<file path="config.mk">
export PLATFORM = ihp-sg13g2
export DESIGN_NAME = keypad_entry_collector
export DESIGN_NICKNAME = d
export VERILOG_FILES = /design/src/rtl/keypad_pkg.sv /design/src/rtl/key_debouncer.sv /design/src/rtl/keypad_entry_collector.sv
export SDC_FILE = /design/constraint.sdc
export NUM_CORES = 1
export LEC_CHECK = 0
export BUFFER_PORTS_ARGS = -buffer_cell sg13g2_buf_2
export CORE_MARGIN = 25
export CORE_UTILIZATION = 40
export DETAILED_ROUTE_END_ITERATION = 16
export PLACE_DENSITY = 0.7
export SYNTH_ARGS = -nofsm -noshare
export SYNTH_HDL_FRONTEND = slang
export SYNTH_SLANG_ARGS = --single-unit
</file>
<file path="constraint.sdc">
create_clock -name clk -period 1.75 [get_ports clk]
set_clock_uncertainty 0.1 [all_clocks]
set_input_delay 0.35 -clock clk [delete_from_list [all_inputs] [get_ports clk]]
set_output_delay 0.35 -clock clk [all_outputs]
set_load 0.02 [all_outputs]
</file>
<file path="src/rtl/keypad_pkg.sv">
// Shared definitions for the keypad entry collector.
//   KEY_CLEAR / KEY_ENTER / MAX_DIGIT : key code map (0-9 digits, A clear, B enter, C-F ignored)
//   coll_state_t                      : collector state encoding
//   is_action_key()                   : true for codes that produce a key event
package keypad_pkg;

    localparam logic [3:0] KEY_CLEAR = 4'hA;
    localparam logic [3:0] KEY_ENTER = 4'hB;
    localparam logic [3:0] MAX_DIGIT = 4'h9;

    typedef enum logic [2:0] {
        ST_IDLE,
        ST_PRESS_DB,
        ST_HELD,
        ST_REL_DB,
        ST_COMPLETE
    } coll_state_t;

    function automatic logic is_action_key(input logic [3:0] code);
        return code <= KEY_ENTER;
    endfunction

endpackage

</file>
<file path="src/rtl/key_debouncer.sv">
// Press/release debouncer for the keypad encoder code/valid interface.
// Produces exactly one press strobe per debounced press and parks in
// COMPLETE when the owner says the accepted key finishes a PIN.
// Ports:
//   clk, rst      clock, synchronous active-high reset
//   key_code      raw code from the encoder
//   key_valid     high while a key is pressed
//   go_complete   owner: a press accepted now should park in COMPLETE
//   ack           owner: leave COMPLETE this edge
//   press         combinational strobe, press accepted at the coming edge
//   press_code    code belonging to the accepted press
module key_debouncer
    import keypad_pkg::*;
#(
    parameter int DEBOUNCE_CYCLES = 4
) (
    input  logic       clk,
    input  logic       rst,
    input  logic [3:0] key_code,
    input  logic       key_valid,
    input  logic       go_complete,
    input  logic       ack,
    output logic       press,
    output logic [3:0] press_code
);

    localparam int CW = (DEBOUNCE_CYCLES < 2) ? 1 : $clog2(DEBOUNCE_CYCLES + 1);
    localparam logic [CW:0] DB_LAST = (CW + 1)'(DEBOUNCE_CYCLES);
    localparam bit SINGLE = (DEBOUNCE_CYCLES == 1);

    coll_state_t   state, state_nxt;
    logic [3:0]    code_q, code_nxt;
    logic [CW-1:0] cnt, cnt_nxt;
    logic [CW:0]   cnt_inc;

    assign cnt_inc    = {1'b0, cnt} + (CW + 1)'(1);
    assign press_code = key_code;

    always_ff @(posedge clk) begin
        if (rst) begin
            state  <= ST_IDLE;
            code_q <= 4'h0;
            cnt    <= '0;
        end else begin
            state  <= state_nxt;
            code_q <= code_nxt;
            cnt    <= cnt_nxt;
        end
    end

    always_comb begin
        state_nxt = state;
        code_nxt  = code_q;
        cnt_nxt   = cnt;
        press     = 1'b0;
        case (state)
            ST_IDLE: begin
                if (key_valid) begin
                    code_nxt = key_code;
                    cnt_nxt  = CW'(1);
                    if (SINGLE) begin
                        press     = 1'b1;
                        state_nxt = go_complete ? ST_COMPLETE : ST_HELD;
                    end else begin
                        state_nxt = ST_PRESS_DB;
                    end
                end
            end
            ST_PRESS_DB: begin
                if (!key_valid) begin
                    state_nxt = ST_IDLE;
                end else if (key_code != code_q) begin
                    // a different key restarts the stability window
                    code_nxt = key_code;
                    cnt_nxt  = CW'(1);
                end else if (cnt_inc == DB_LAST) begin
                    press     = 1'b1;
                    state_nxt = go_complete ? ST_COMPLETE : ST_HELD;
                end else begin
                    cnt_nxt = cnt_inc[CW-1:0];
                end
            end
            ST_HELD: begin
                // code changes while held are deliberately ignored (no auto-repeat)
                if (!key_valid) begin
                    cnt_nxt   = CW'(1);
                    state_nxt = SINGLE ? ST_IDLE : ST_REL_DB;
                end
            end
            ST_REL_DB: begin
                if (key_valid) begin
                    state_nxt = ST_HELD;
                end else if (cnt_inc == DB_LAST) begin
                    state_nxt = ST_IDLE;
                end else begin
                    cnt_nxt = cnt_inc[CW-1:0];
                end
            end
            ST_COMPLETE: begin
                // a key still down at ack must be released before it can count
                if (ack) state_nxt = key_valid ? ST_HELD : ST_IDLE;
            end
            default: state_nxt = ST_IDLE;
        endcase
    end

endmodule

</file>
<file path="src/rtl/keypad_entry_collector.sv">
// Keypad entry collector: debounces keypad codes, collects PIN_LEN digits
// and hands the PIN to the lock FSM over a valid/ack handshake.
// Optional feature macro: KEYPAD_TIMEOUT_EN (discard a partial entry after
// TIMEOUT_CYCLES cycles without a key event).
// Ports:
//   clk, rst      clock, synchronous active-high reset
//   key_code      encoder code (0-9 digit, A clear, B enter, C-F ignored)
//   key_valid     high while any key is pressed
//   pin_ack       consumer accepts pin_out (only looked at while pin_valid)
//   pin_out       collected PIN, first digit in the top nibble
//   pin_valid     PIN complete, held until pin_ack
//   digit_count   digits currently buffered
//   key_event     one-cycle pulse per accepted digit/CLEAR/ENTER
//   entry_error   one-cycle pulse on short ENTER or timeout
module keypad_entry_collector
    import keypad_pkg::*;
#(
    parameter int PIN_LEN         = 4,
    parameter int DEBOUNCE_CYCLES = 4,
    parameter int TIMEOUT_CYCLES  = 1000
) (
    input  logic                 clk,
    input  logic                 rst,
    input  logic [3:0]           key_code,
    input  logic                 key_valid,
    input  logic                 pin_ack,
    output logic [4*PIN_LEN-1:0] pin_out,
    output logic                 pin_valid,
    output logic [3:0]           digit_count,
    output logic                 key_event,
    output logic                 entry_error
);

    localparam logic [3:0] PIN_LEN_C = 4'(PIN_LEN);

    logic                 press;
    logic [3:0]           press_code;
    logic                 accept;
    logic                 enter_full;
    logic                 ack_take;
    logic                 timeout_hit;
    logic [4*PIN_LEN-1:0] pin_buf;
    logic [4*PIN_LEN-1:0] pin_shifted;

    // enter_full is only consumed together with a press, when key_code is the pressed key
    assign enter_full = (key_code == KEY_ENTER) && (digit_count == PIN_LEN_C);
    assign ack_take   = pin_valid && pin_ack;
    assign accept     = press && is_action_key(press_code);
    assign pin_out    = pin_buf;

    key_debouncer #(
        .DEBOUNCE_CYCLES(DEBOUNCE_CYCLES)
    ) u_debouncer (
        .clk        (clk),
        .rst        (rst),
        .key_code   (key_code),
        .key_valid  (key_valid),
        .go_complete(enter_full),
        .ack        (ack_take),
        .press      (press),
        .press_code (press_code)
    );

    if (PIN_LEN == 1) begin : g_one_digit
        assign pin_shifted = press_code;
    end else begin : g_multi_digit
        assign pin_shifted = {pin_buf[4*PIN_LEN-5:0], press_code};
    end

`ifdef KEYPAD_TIMEOUT_EN
    localparam int TW = (TIMEOUT_CYCLES < 2) ? 1 : $clog2(TIMEOUT_CYCLES + 1);
    localparam logic [TW:0] TO_LAST = (TW + 1)'(TIMEOUT_CYCLES);

    logic [TW-1:0] idle_cnt;
    logic [TW:0]   idle_inc;
    logic          idle_armed;

    assign idle_inc    = {1'b0, idle_cnt} + (TW + 1)'(1);
    assign idle_armed  = (digit_count != 4'd0) && !pin_valid;
    assign timeout_hit = !accept && idle_armed && (idle_inc == TO_LAST);

    always_ff @(posedge clk) begin
        if (rst || accept || !idle_armed || timeout_hit) idle_cnt <= '0;
        else                                              idle_cnt <= idle_inc[TW-1:0];
    end
`else
    // timeout compiled out: the parameter is kept only for a uniform interface
    logic unused_timeout_cfg;
    assign unused_timeout_cfg = ^32'(TIMEOUT_CYCLES);
    assign timeout_hit        = 1'b0;
`endif

    always_ff @(posedge clk) begin
        if (rst) begin
            pin_buf     <= '0;
            digit_count <= 4'd0;
            pin_valid   <= 1'b0;
            key_event   <= 1'b0;
            entry_error <= 1'b0;
        end else begin
            key_event   <= 1'b0;
            entry_error <= 1'b0;
            if (ack_take) begin
                pin_valid   <= 1'b0;
                pin_buf     <= '0;
                digit_count <= 4'd0;
            end else if (accept) begin
                key_event <= 1'b1;
                if (press_code <= MAX_DIGIT) begin
                    // extra digits past PIN_LEN still pulse key_event but are dropped
                    if (digit_count < PIN_LEN_C) begin
                        pin_buf     <= pin_shifted;
                        digit_count <= digit_count + 4'd1;
                    end
                end else if (press_code == KEY_CLEAR) begin
                    pin_buf     <= '0;
                    digit_count <= 4'd0;
                end else if (enter_full) begin
                    pin_valid <= 1'b1;
                end else begin
                    entry_error <= 1'b1;
                    pin_buf     <= '0;
                    digit_count <= 4'd0;
                end
            end else if (timeout_hit) begin
                entry_error <= 1'b1;
                pin_buf     <= '0;
                digit_count <= 4'd0;
            end
        end
    end

endmodule

</file>
==> impl_metrics.prom, run 1 <==
# TYPE chip_impl_metric gauge
chip_impl_info{name="ys_top_cells_by_area",value="sg13g2_dfrbpq_1, sg13g2_and2_1, sg13g2_mux2_1, sg13g2_mux2_2, sg13g2_nand2b_1"} 1
chip_impl_metric{name="die_h",unit="um"} 141.2
chip_impl_info{name="slowest_stage_cell_crit_path",value="sg13g2_or4_1"} 1
chip_impl_metric{name="finalWeightedCongestion",unit=""} 0.5158
chip_impl_metric{name="io_buffer_count",unit=""} 30
chip_impl_metric{name="r2r.worst_path.cells",unit=""} 6
chip_impl_metric{name="static-leakage-power",unit="nW"} 256.9
chip_impl_metric{name="antennaDiodeCount",unit=""} 0
chip_impl_info{name="critPathCaptureType",value="register"} 1
chip_impl_metric{name="htreeDepth",unit=""} 3
chip_impl_metric{name="timing_worst_slew_pin_value",unit="ns"} 0.2440
chip_impl_metric{name="yosysTopAreaCellShare",unit=""} 0.4861
chip_impl_metric{name="final_max_slew_viol_count",unit=""} 0
chip_impl_metric{name="timing.final.crit_period",unit="ns"} 1.386
chip_impl_metric{name="max_freq",unit="MHz"} 721.4
chip_impl_metric{name="layout_area_growth_over_synthesis",unit="%"} 19.59
chip_impl_metric{name="power_density",unit="nW/um^2"} 389.5
chip_impl_metric{name="yosys_register_bits",unit=""} 33
chip_impl_metric{name="clock_latency",unit="ns"} 0.22
chip_impl_metric{name="fill_cells",unit=""} 492
chip_impl_metric{name="worst_ep_arrival_time",unit="ns"} 1.39
chip_impl_metric{name="antenna_violating_nets_post_route",unit=""} 0
chip_impl_metric{name="cp_num_cells",unit=""} 6
chip_impl_metric{name="mappedNetlistArea",unit="um^2"} 3326
chip_impl_metric{name="antenna_violations_before_repair",unit=""} 0
chip_impl_metric{name="final_core_utilization",unit=""} 0.5043
chip_impl_metric{name="max-clock-path-buffers",unit=""} 2
chip_impl_metric{name="ctsHoldBuffers",unit=""} 0
chip_impl_info{name="dominantRegCellSynth",value="sg13g2_dfrbpq_1"} 1
chip_impl_metric{name="fanout_violations",unit=""} 0
chip_impl_metric{name="synth.yosys.warnings",unit=""} 1
chip_impl_metric{name="critical_path_required",unit="ns"} 1.76
chip_impl_metric{name="vias_in_the_first_global_route",unit=""} 1501
chip_impl_metric{name="post_dr_wirelength_cell",unit="um"} 22.01
chip_impl_metric{name="relative_slew_slack",unit=""} 0.9027
chip_impl_metric{name="numCtsBuffers",unit=""} 9
chip_impl_metric{name="drtIter0Drc",unit=""} 73
chip_impl_metric{name="syn_avg_cell_area",unit="um^2"} 17.50
chip_impl_metric{name="crit_buf_inv",unit=""} 1
chip_impl_metric{name="route.detailed.vias_per_inst",unit=""} 5.233
chip_impl_metric{name="grt_start_max_net_pins",unit=""} 9
chip_impl_metric{name="postSynthCellCount",unit=""} 190
chip_impl_metric{name="die_w",unit="um"} 141.2
chip_impl_info{name="critical_path_class",value="register to register"} 1
chip_impl_metric{name="floorplan.rows",unit=""} 23
chip_impl_metric{name="crit_fanout",unit=""} 7
chip_impl_metric{name="vias",unit=""} 1413
chip_impl_metric{name="drt_drc_violations_left",unit=""} 0
chip_impl_metric{name="post-cts-setup-buffer-count",unit=""} 0
chip_impl_info{name="min_path_type",value="register to register"} 1
chip_impl_info{name="worst_r2r_startpoint",value="digit_count[0]$_SDFFE_PP0P_"} 1
chip_impl_metric{name="hold_depth",unit=""} 2
chip_impl_info{name="rsz_0062_raised_after_global_routing",value="no"} 1
chip_impl_metric{name="power.internal",unit="mW"} 1.289
chip_impl_metric{name="power.switching_fraction",unit=""} 0.1680
chip_impl_metric{name="total_routed_wirelength",unit="um"} 5942
chip_impl_metric{name="drive_gt1_frac",unit=""} 0.1852
chip_impl_metric{name="post_synth_num_cell_types",unit=""} 30
chip_impl_metric{name="n_tap_cell",unit=""} 0
chip_impl_info{name="path_cells",value="nand2b_1 > or4_1 > nand3_1 > or2_1 > buf_1 > mux2_2"} 1
chip_impl_info{name="worstSetupStartpoint",value="digit_count[0]$_SDFFE_PP0P_"} 1
chip_impl_info{name="min_from",value="u_debouncer.cnt[2]$_SDFFE_PP0P_"} 1
chip_impl_metric{name="drt-pass1-iter-count",unit=""} 4
chip_impl_metric{name="setup_viol",unit=""} 0
chip_impl_metric{name="grt_remaining_overflow",unit=""} 0
chip_impl_metric{name="finalSetupTns",unit="ns"} 0
chip_impl_metric{name="floorplan.initialDensity",unit=""} 0.4217
chip_impl_metric{name="power_switching",unit="mW"} 0.2603
chip_impl_metric{name="pin_count",unit=""} 31
chip_impl_metric{name="grt_first_pass_wirelength",unit="um"} 9216
chip_impl_info{name="cts_tree",value="built"} 1
chip_impl_metric{name="critPathMaxStageDelay",unit="ns"} 0.27
chip_impl_metric{name="die-area",unit="um^2"} 19930
chip_impl_metric{name="post_cts.resized_instances",unit=""} 0
chip_impl_metric{name="multiInputGateArea",unit="um^2"} 1559
chip_impl_info{name="synthTopCellsByCount",value="sg13g2_and2_1, sg13g2_dfrbpq_1, sg13g2_mux2_1, sg13g2_nand2b_1, sg13g2_nor2b_1"} 1
chip_impl_info{name="cts_root_buf",value="sg13g2_buf_4"} 1
chip_impl_metric{name="combinational_share_of_power",unit=""} 0.074
chip_impl_metric{name="vdd_ir_drop_max",unit="mV"} 1.567
chip_impl_metric{name="p_seq_frac",unit=""} 0.677
chip_impl_info{name="crit_path_start_kind",value="register"} 1
chip_impl_metric{name="hold_viol_final",unit=""} 0
chip_impl_info{name="status",value="completed"} 1
chip_impl_metric{name="final_cycle_share",unit=""} 0.7921
chip_impl_metric{name="gr-usage-all-layers",unit=""} 0.04359
chip_impl_metric{name="pwr-share-clk",unit=""} 0.250
chip_impl_metric{name="core_area",unit="um^2"} 7887
chip_impl_metric{name="clk_pin_slew_worst_paths",unit="ns"} 0.04
chip_impl_info{name="synth_area_leader_cell",value="sg13g2_dfrbpq_1"} 1
chip_impl_metric{name="seq_area",unit="um^2"} 1617
chip_impl_info{name="timing.critical_path.max_delay_family",value="simple AND/OR/NAND/NOR gates"} 1
chip_impl_metric{name="clock_sink_count",unit=""} 33
chip_impl_metric{name="seq_area_frac_synth",unit=""} 0.4861
chip_impl_metric{name="max_cap_violations",unit=""} 0
chip_impl_metric{name="finalNetCount",unit=""} 273
chip_impl_metric{name="detailedPlacementHpwl",unit="um"} 4720
power groups by stage:
stage | Sequential [mW] | Clock, mW | Combinational (mW)
floorplan | 1.06 | 0 | 0.0826
global placement | 1.06 | 0 | 0.110
detailed placement | 1.06 | 0 | 0.113
CTS | 1.05 | 0.404 | 0.113
global route | 1.05 | 0.446 | 0.127
finish | 1.05 | 0.387 | 0.114
per-layer routing:
metal	wire (um)	share of wire	vias to the layer above	track usage
Metal4	38	0.0064	0	0
Metal1	-	-	791	-
Metal2	3092	0.52	603	0.1069
Metal5	0	0	-	0
Metal3	2811	0.47	19	0.07143
worst reg2reg max path: stages, from the launching register on:
cell             delay (ns)
sg13g2_dfrbpq_1        0.23
sg13g2_nand2b_1        0.13
sg13g2_or4_1           0.27
sg13g2_nand3_1         0.09
sg13g2_or2_1           0.10
sg13g2_buf_1           0.15
sg13g2_mux2_2          0.21
flip-flops by register name (all words and copies together), names as in the netlist:
register,cells
u_debouncer.cnt,3
digit_count,4
pin_valid,1
u_debouncer.code_q,4
u_debouncer.state,3
entry_error,1
key_event,1
pin_out,16
cells in the final DEF, fill, tap and decap left out, drive strengths merged:
cell,count
dfrbpq,33
nor2,10
a21oi,8
nand2,4
and4,2
nand4,4
nand3,3
mux2,21
o21ai,7
and2,33
or3,1
nor3,5
buf,48
nor2b,11
xnor2,5
or4,1
and3,1
nand2b,13
tiehi,33
a221oi,1
nand3b,2
or2,3
a22oi,2
nor4,2
inv,14
a21o,3
worst paths after layout:
kind	endpoint	slack [ns]
worst max-delay path	digit_count[0]$_SDFFE_PP0P_	0.36
worst min-delay path	u_debouncer.cnt[2]$_SDFFE_PP0P_	0.20
worst max register to register	digit_count[0]$_SDFFE_PP0P_	0.36
worst min register to register	u_debouncer.cnt[2]$_SDFFE_PP0P_	0.20
layout make-up:
class | count | area share
Clock inverter | 7 | 0.009580
Clock buffer | 9 | 0.03285
Tie cell | 33 | 0.06022
Timing Repair Buffer | 39 | 0.08942
Inverter | 7 | 0.009580
Sequential cell | 33 | 0.4065
Multi-Input combinational cell | 142 | 0.3919
cell families after synthesis:
kind of cell | Yosys count | synth area share
AO/OA/AOI/OAI | 21 | 0.06326
XOR/XNOR | 5 | 0.02182
multiplexers | 21 | 0.1184
AND/OR/NAND/NOR | 95 | 0.2651
buffers and inverters | 14 | 0.04310
flip-flops | 33 | 0.4861
other | 1 | 0.002182
stage by stage:
stage | hold slack, ns | instance area, um^2 | total power, mW | instances | setup WS [ns]
2_1_floorplan | 0.1621 | 3558 | 1.141 | 222 | 0.3574
3_3_place_gp | 0.1819 | 3808 | 1.170 | 254 | 0.1799
3_5_place_dp | 0.1869 | 3808 | 1.173 | 254 | 0.1417
4_1_cts | 0.2037 | 3977 | 1.565 | 270 | 0.3665
5_1_grt | 0.2244 | 3977 | 1.622 | 270 | 0.1998
6_report | 0.1951 | 3977 | 1.549 | 270 | 0.3638
(Power assumes the default switching activity.)
==> inputs of run 2 (changes only) <==
Clock period 1.75 ns to 1.32 ns, I/O delays scaled along.
==> impl_metrics.prom, run 2 (synthesis gave the netlist of run 1 again) <==
# TYPE chip_impl_metric gauge
chip_impl_metric{name="critPathMaxStageDelay",unit="ns"} 0.22
chip_impl_metric{name="max_cap_violations",unit=""} 0
chip_impl_metric{name="multiInputGateArea",unit="um^2"} 1573
chip_impl_info{name="timing.critical_path.max_delay_family",value="simple AND/OR/NAND/NOR gates"} 1
chip_impl_metric{name="n_tap_cell",unit=""} 0
chip_impl_metric{name="timing.final.crit_period",unit="ns"} 1.268
chip_impl_metric{name="hold_viol_final",unit=""} 0
chip_impl_metric{name="power.switching_fraction",unit=""} 0.1726
chip_impl_info{name="worstSetupStartpoint",value="u_debouncer.code_q[3]$_SDFFE_PP0P_"} 1
chip_impl_info{name="critPathCaptureType",value="register"} 1
chip_impl_metric{name="critical_path_required",unit="ns"} 1.33
chip_impl_metric{name="antennaDiodeCount",unit=""} 0
chip_impl_metric{name="max_freq",unit="MHz"} 788.7
chip_impl_metric{name="post_dr_wirelength_cell",unit="um"} 20.68
chip_impl_metric{name="drt-pass1-iter-count",unit=""} 4
chip_impl_metric{name="finalWeightedCongestion",unit=""} 0.5163
chip_impl_metric{name="floorplan.initialDensity",unit=""} 0.4217
chip_impl_metric{name="metal3RoutedLength",unit="um"} 2803
chip_impl_info{name="cts_root_buf",value="sg13g2_buf_4"} 1
chip_impl_metric{name="worst_ep_arrival_time",unit="ns"} 1.28
chip_impl_metric{name="grt_first_pass_wirelength",unit="um"} 10350
chip_impl_info{name="layout_commonest_cell",value="sg13g2_buf_1"} 1
chip_impl_info{name="path_cells",value="xnor2_1 > and4_2 > nand3_1 > or2_2 > buf_2 > mux2_2"} 1
chip_impl_info{name="slowest_stage_cell_crit_path",value="sg13g2_and4_2"} 1
chip_impl_metric{name="grt_start_max_net_pins",unit=""} 9
chip_impl_metric{name="drtIter0Drc",unit=""} 56
chip_impl_info{name="cts_tree",value="built"} 1
chip_impl_metric{name="placed_inst_area",unit="um^2"} 4128
chip_impl_metric{name="vias",unit=""} 1530
chip_impl_metric{name="relative_slew_slack",unit=""} 0.9255
chip_impl_metric{name="static-leakage-power",unit="nW"} 240.6
chip_impl_metric{name="grt_remaining_overflow",unit=""} 0
chip_impl_info{name="endpoint",value="pin_out[1]$_SDFFE_PP0P_"} 1
chip_impl_metric{name="die_h",unit="um"} 141.2
chip_impl_metric{name="power.internal",unit="mW"} 1.731
chip_impl_metric{name="detailedPlacementHpwl",unit="um"} 5257
chip_impl_metric{name="crit_fanout",unit=""} 3
chip_impl_metric{name="pin_count",unit=""} 31
chip_impl_info{name="end_of_the_worst_register_to_register_path",value="pin_out[1]$_SDFFE_PP0P_"} 1
chip_impl_metric{name="io_buffer_count",unit=""} 30
chip_impl_metric{name="fanout_violations",unit=""} 0
chip_impl_metric{name="max-clock-path-buffers",unit=""} 2
chip_impl_metric{name="ctsHoldBuffers",unit=""} 0
chip_impl_metric{name="clock_sink_count",unit=""} 33
chip_impl_metric{name="final_critical_path_setup_slack",unit="ns"} 0.05209
chip_impl_metric{name="worst_slack_at_placement",unit="ns"} -0.1052
chip_impl_metric{name="vias_in_the_first_global_route",unit=""} 1657
chip_impl_metric{name="htreeDepth",unit=""} 3
chip_impl_metric{name="number_of_flip_flops_in_the_largest_register",unit=""} 16
chip_impl_metric{name="drt_drc_violations_left",unit=""} 0
chip_impl_metric{name="die_w",unit="um"} 141.2
chip_impl_metric{name="timing_worst_slew_pin_value",unit="ns"} 0.1868
chip_impl_metric{name="antenna_violations_before_repair",unit=""} 0
chip_impl_metric{name="setup_viol",unit=""} 0
chip_impl_metric{name="fin_area",unit="um^2"} 4331
chip_impl_metric{name="numCtsBuffers",unit=""} 9
chip_impl_metric{name="vdd_ir_drop_max",unit="mV"} 2.943
chip_impl_metric{name="r2r.worst_path.cells",unit=""} 6
chip_impl_info{name="min_path_type",value="input port to register"} 1
chip_impl_info{name="crit_path_start_kind",value="register"} 1
chip_impl_metric{name="clk_pin_slew_worst_paths",unit="ns"} 0.04
chip_impl_metric{name="total_routed_wirelength",unit="um"} 6412
chip_impl_info{name="rsz_0062_raised_after_global_routing",value="yes"} 1
chip_impl_metric{name="seq_area",unit="um^2"} 1622
chip_impl_metric{name="fill_cells",unit=""} 469
chip_impl_metric{name="finalNetCount",unit=""} 313
chip_impl_metric{name="route.detailed.vias_per_inst",unit=""} 4.935
chip_impl_metric{name="crit_buf_inv",unit=""} 1
chip_impl_metric{name="die-area",unit="um^2"} 19930
chip_impl_info{name="status",value="completed"} 1
chip_impl_metric{name="power_switching",unit="mW"} 0.3612
chip_impl_metric{name="p_seq_frac",unit=""} 0.663
chip_impl_metric{name="power_density",unit="nW/um^2"} 483.1
chip_impl_metric{name="core_area",unit="um^2"} 7887
chip_impl_info{name="layout.cells.most_common_list",value="sg13g2_buf_1, sg13g2_and2_1, sg13g2_tiehi, sg13g2_buf_2, sg13g2_dfrbpq_1"} 1
chip_impl_metric{name="floorplan.rows",unit=""} 23
chip_impl_metric{name="drive_gt1_frac",unit=""} 0.1968
chip_impl_metric{name="layout_area_growth_over_synthesis",unit="%"} 30.22
chip_impl_metric{name="detailroute.wirelength.metal4",unit="um"} 45
chip_impl_metric{name="cp_num_cells",unit=""} 6
chip_impl_metric{name="combinational_share_of_power",unit=""} 0.090
chip_impl_metric{name="register_to_register_setup_slack",unit="ns"} 0.05
chip_impl_metric{name="antenna_violating_nets_post_route",unit=""} 0
chip_impl_metric{name="final_cycle_share",unit=""} 0.9605
chip_impl_metric{name="route.layer.metal2.wl",unit="um"} 3563
chip_impl_info{name="worst_r2r_startpoint",value="u_debouncer.code_q[3]$_SDFFE_PP0P_"} 1
chip_impl_metric{name="final_max_slew_viol_count",unit=""} 0
chip_impl_metric{name="pwr-share-clk",unit=""} 0.246
chip_impl_info{name="critical_path_class",value="register to register"} 1
chip_impl_metric{name="clock_latency",unit="ns"} 0.23
chip_impl_metric{name="gr-usage-all-layers",unit=""} 0.04807
==> run 2: cell types whose count changed in the layout (fill, tap and decap cells not counted), sizes merged <==
cell / previous run / this run
buf: 48 / 88
==> run 2: what timing repair did <==
item	in CTS	in global routing
gates resized for setup	0	6
setup endpoints to repair	0	21
setup buffers	0	1
==> run 2: worst min-delay path by stage <==
| stage | startpoint | to | slack (ns) | cells after the start |
|---|---|---|---|---|
| after floorplan | u_debouncer.cnt[2]$_SDFFE_PP0P_ | u_debouncer.cnt[2]$_SDFFE_PP0P_ | 0.16 | 2 |
| after global placement | u_debouncer.cnt[2]$_SDFFE_PP0P_ | u_debouncer.cnt[2]$_SDFFE_PP0P_ | 0.18 | 2 |
| after detailed placement | u_debouncer.cnt[2]$_SDFFE_PP0P_ | u_debouncer.cnt[2]$_SDFFE_PP0P_ | 0.19 | 2 |
| after CTS | rst | u_debouncer.state[0]$_SDFFE_PP0P_ | 0.16 | 3 |
| after global routing | rst | u_debouncer.state[0]$_SDFFE_PP0P_ | 0.16 | 3 |
| final | rst | u_debouncer.state[0]$_SDFFE_PP0P_ | 0.17 | 3 |
==> run 2: routing by layer <==
layer,share of wire,global-route usage,vias up
Metal5,0,0,-
Metal4,0.0070,0,0
Metal2,0.56,0.1205,647
Metal3,0.44,0.07680,8
Metal1,-,-,875
==> run 2: power groups by stage <==
stage / logic [mW] / registers [mW] / clock network [mW]
6_report: 0.189 / 1.39 / 0.516
5_1_grt: 0.212 / 1.39 / 0.587
4_1_cts: 0.182 / 1.39 / 0.535
3_5_place_dp: 0.182 / 1.40 / 0
3_3_place_gp: 0.177 / 1.40 / 0
2_1_floorplan: 0.109 / 1.40 / 0
==> run 2: area by class of cell <==
cell class              count  area share
tie cells                  33     0.05530
multi-input cells         142      0.3632
repair buffers             79      0.1592
flip-flops and latches     33      0.3745
clock inverters             7    0.008798
clock buffers               9     0.03016
inverters                   7    0.008798
==> run 2: worst reg2reg max path, delay by kind of cell (launching register included) <==
kind	cells	stage delay, ns
AND/OR/NAND/NOR	3	0.51
flip-flops	1	0.20
multiplexers	1	0.14
buffers and inverters	1	0.11
XOR/XNOR	1	0.09
==> run 2: through the flow <==
| step | utilization | total power [mW] | instances | setup TNS (ns) | hold slack [ns] |
|---|---|---|---|---|---|
| floorplan | - | 1.512 | 222 | 0 | 0.1621 |
| global placement | 0.5233 | 1.578 | 293 | -0.8747 | 0.1821 |
| detailed placement | 0.5233 | 1.584 | 293 | -1.604 | 0.1871 |
| CTS | 0.5447 | 2.104 | 309 | 0 | 0.1624 |
| global route | 0.5491 | 2.187 | 310 | -0.07615 | 0.1620 |
| finish | 0.5491 | 2.092 | 310 | 0 | 0.1707 |
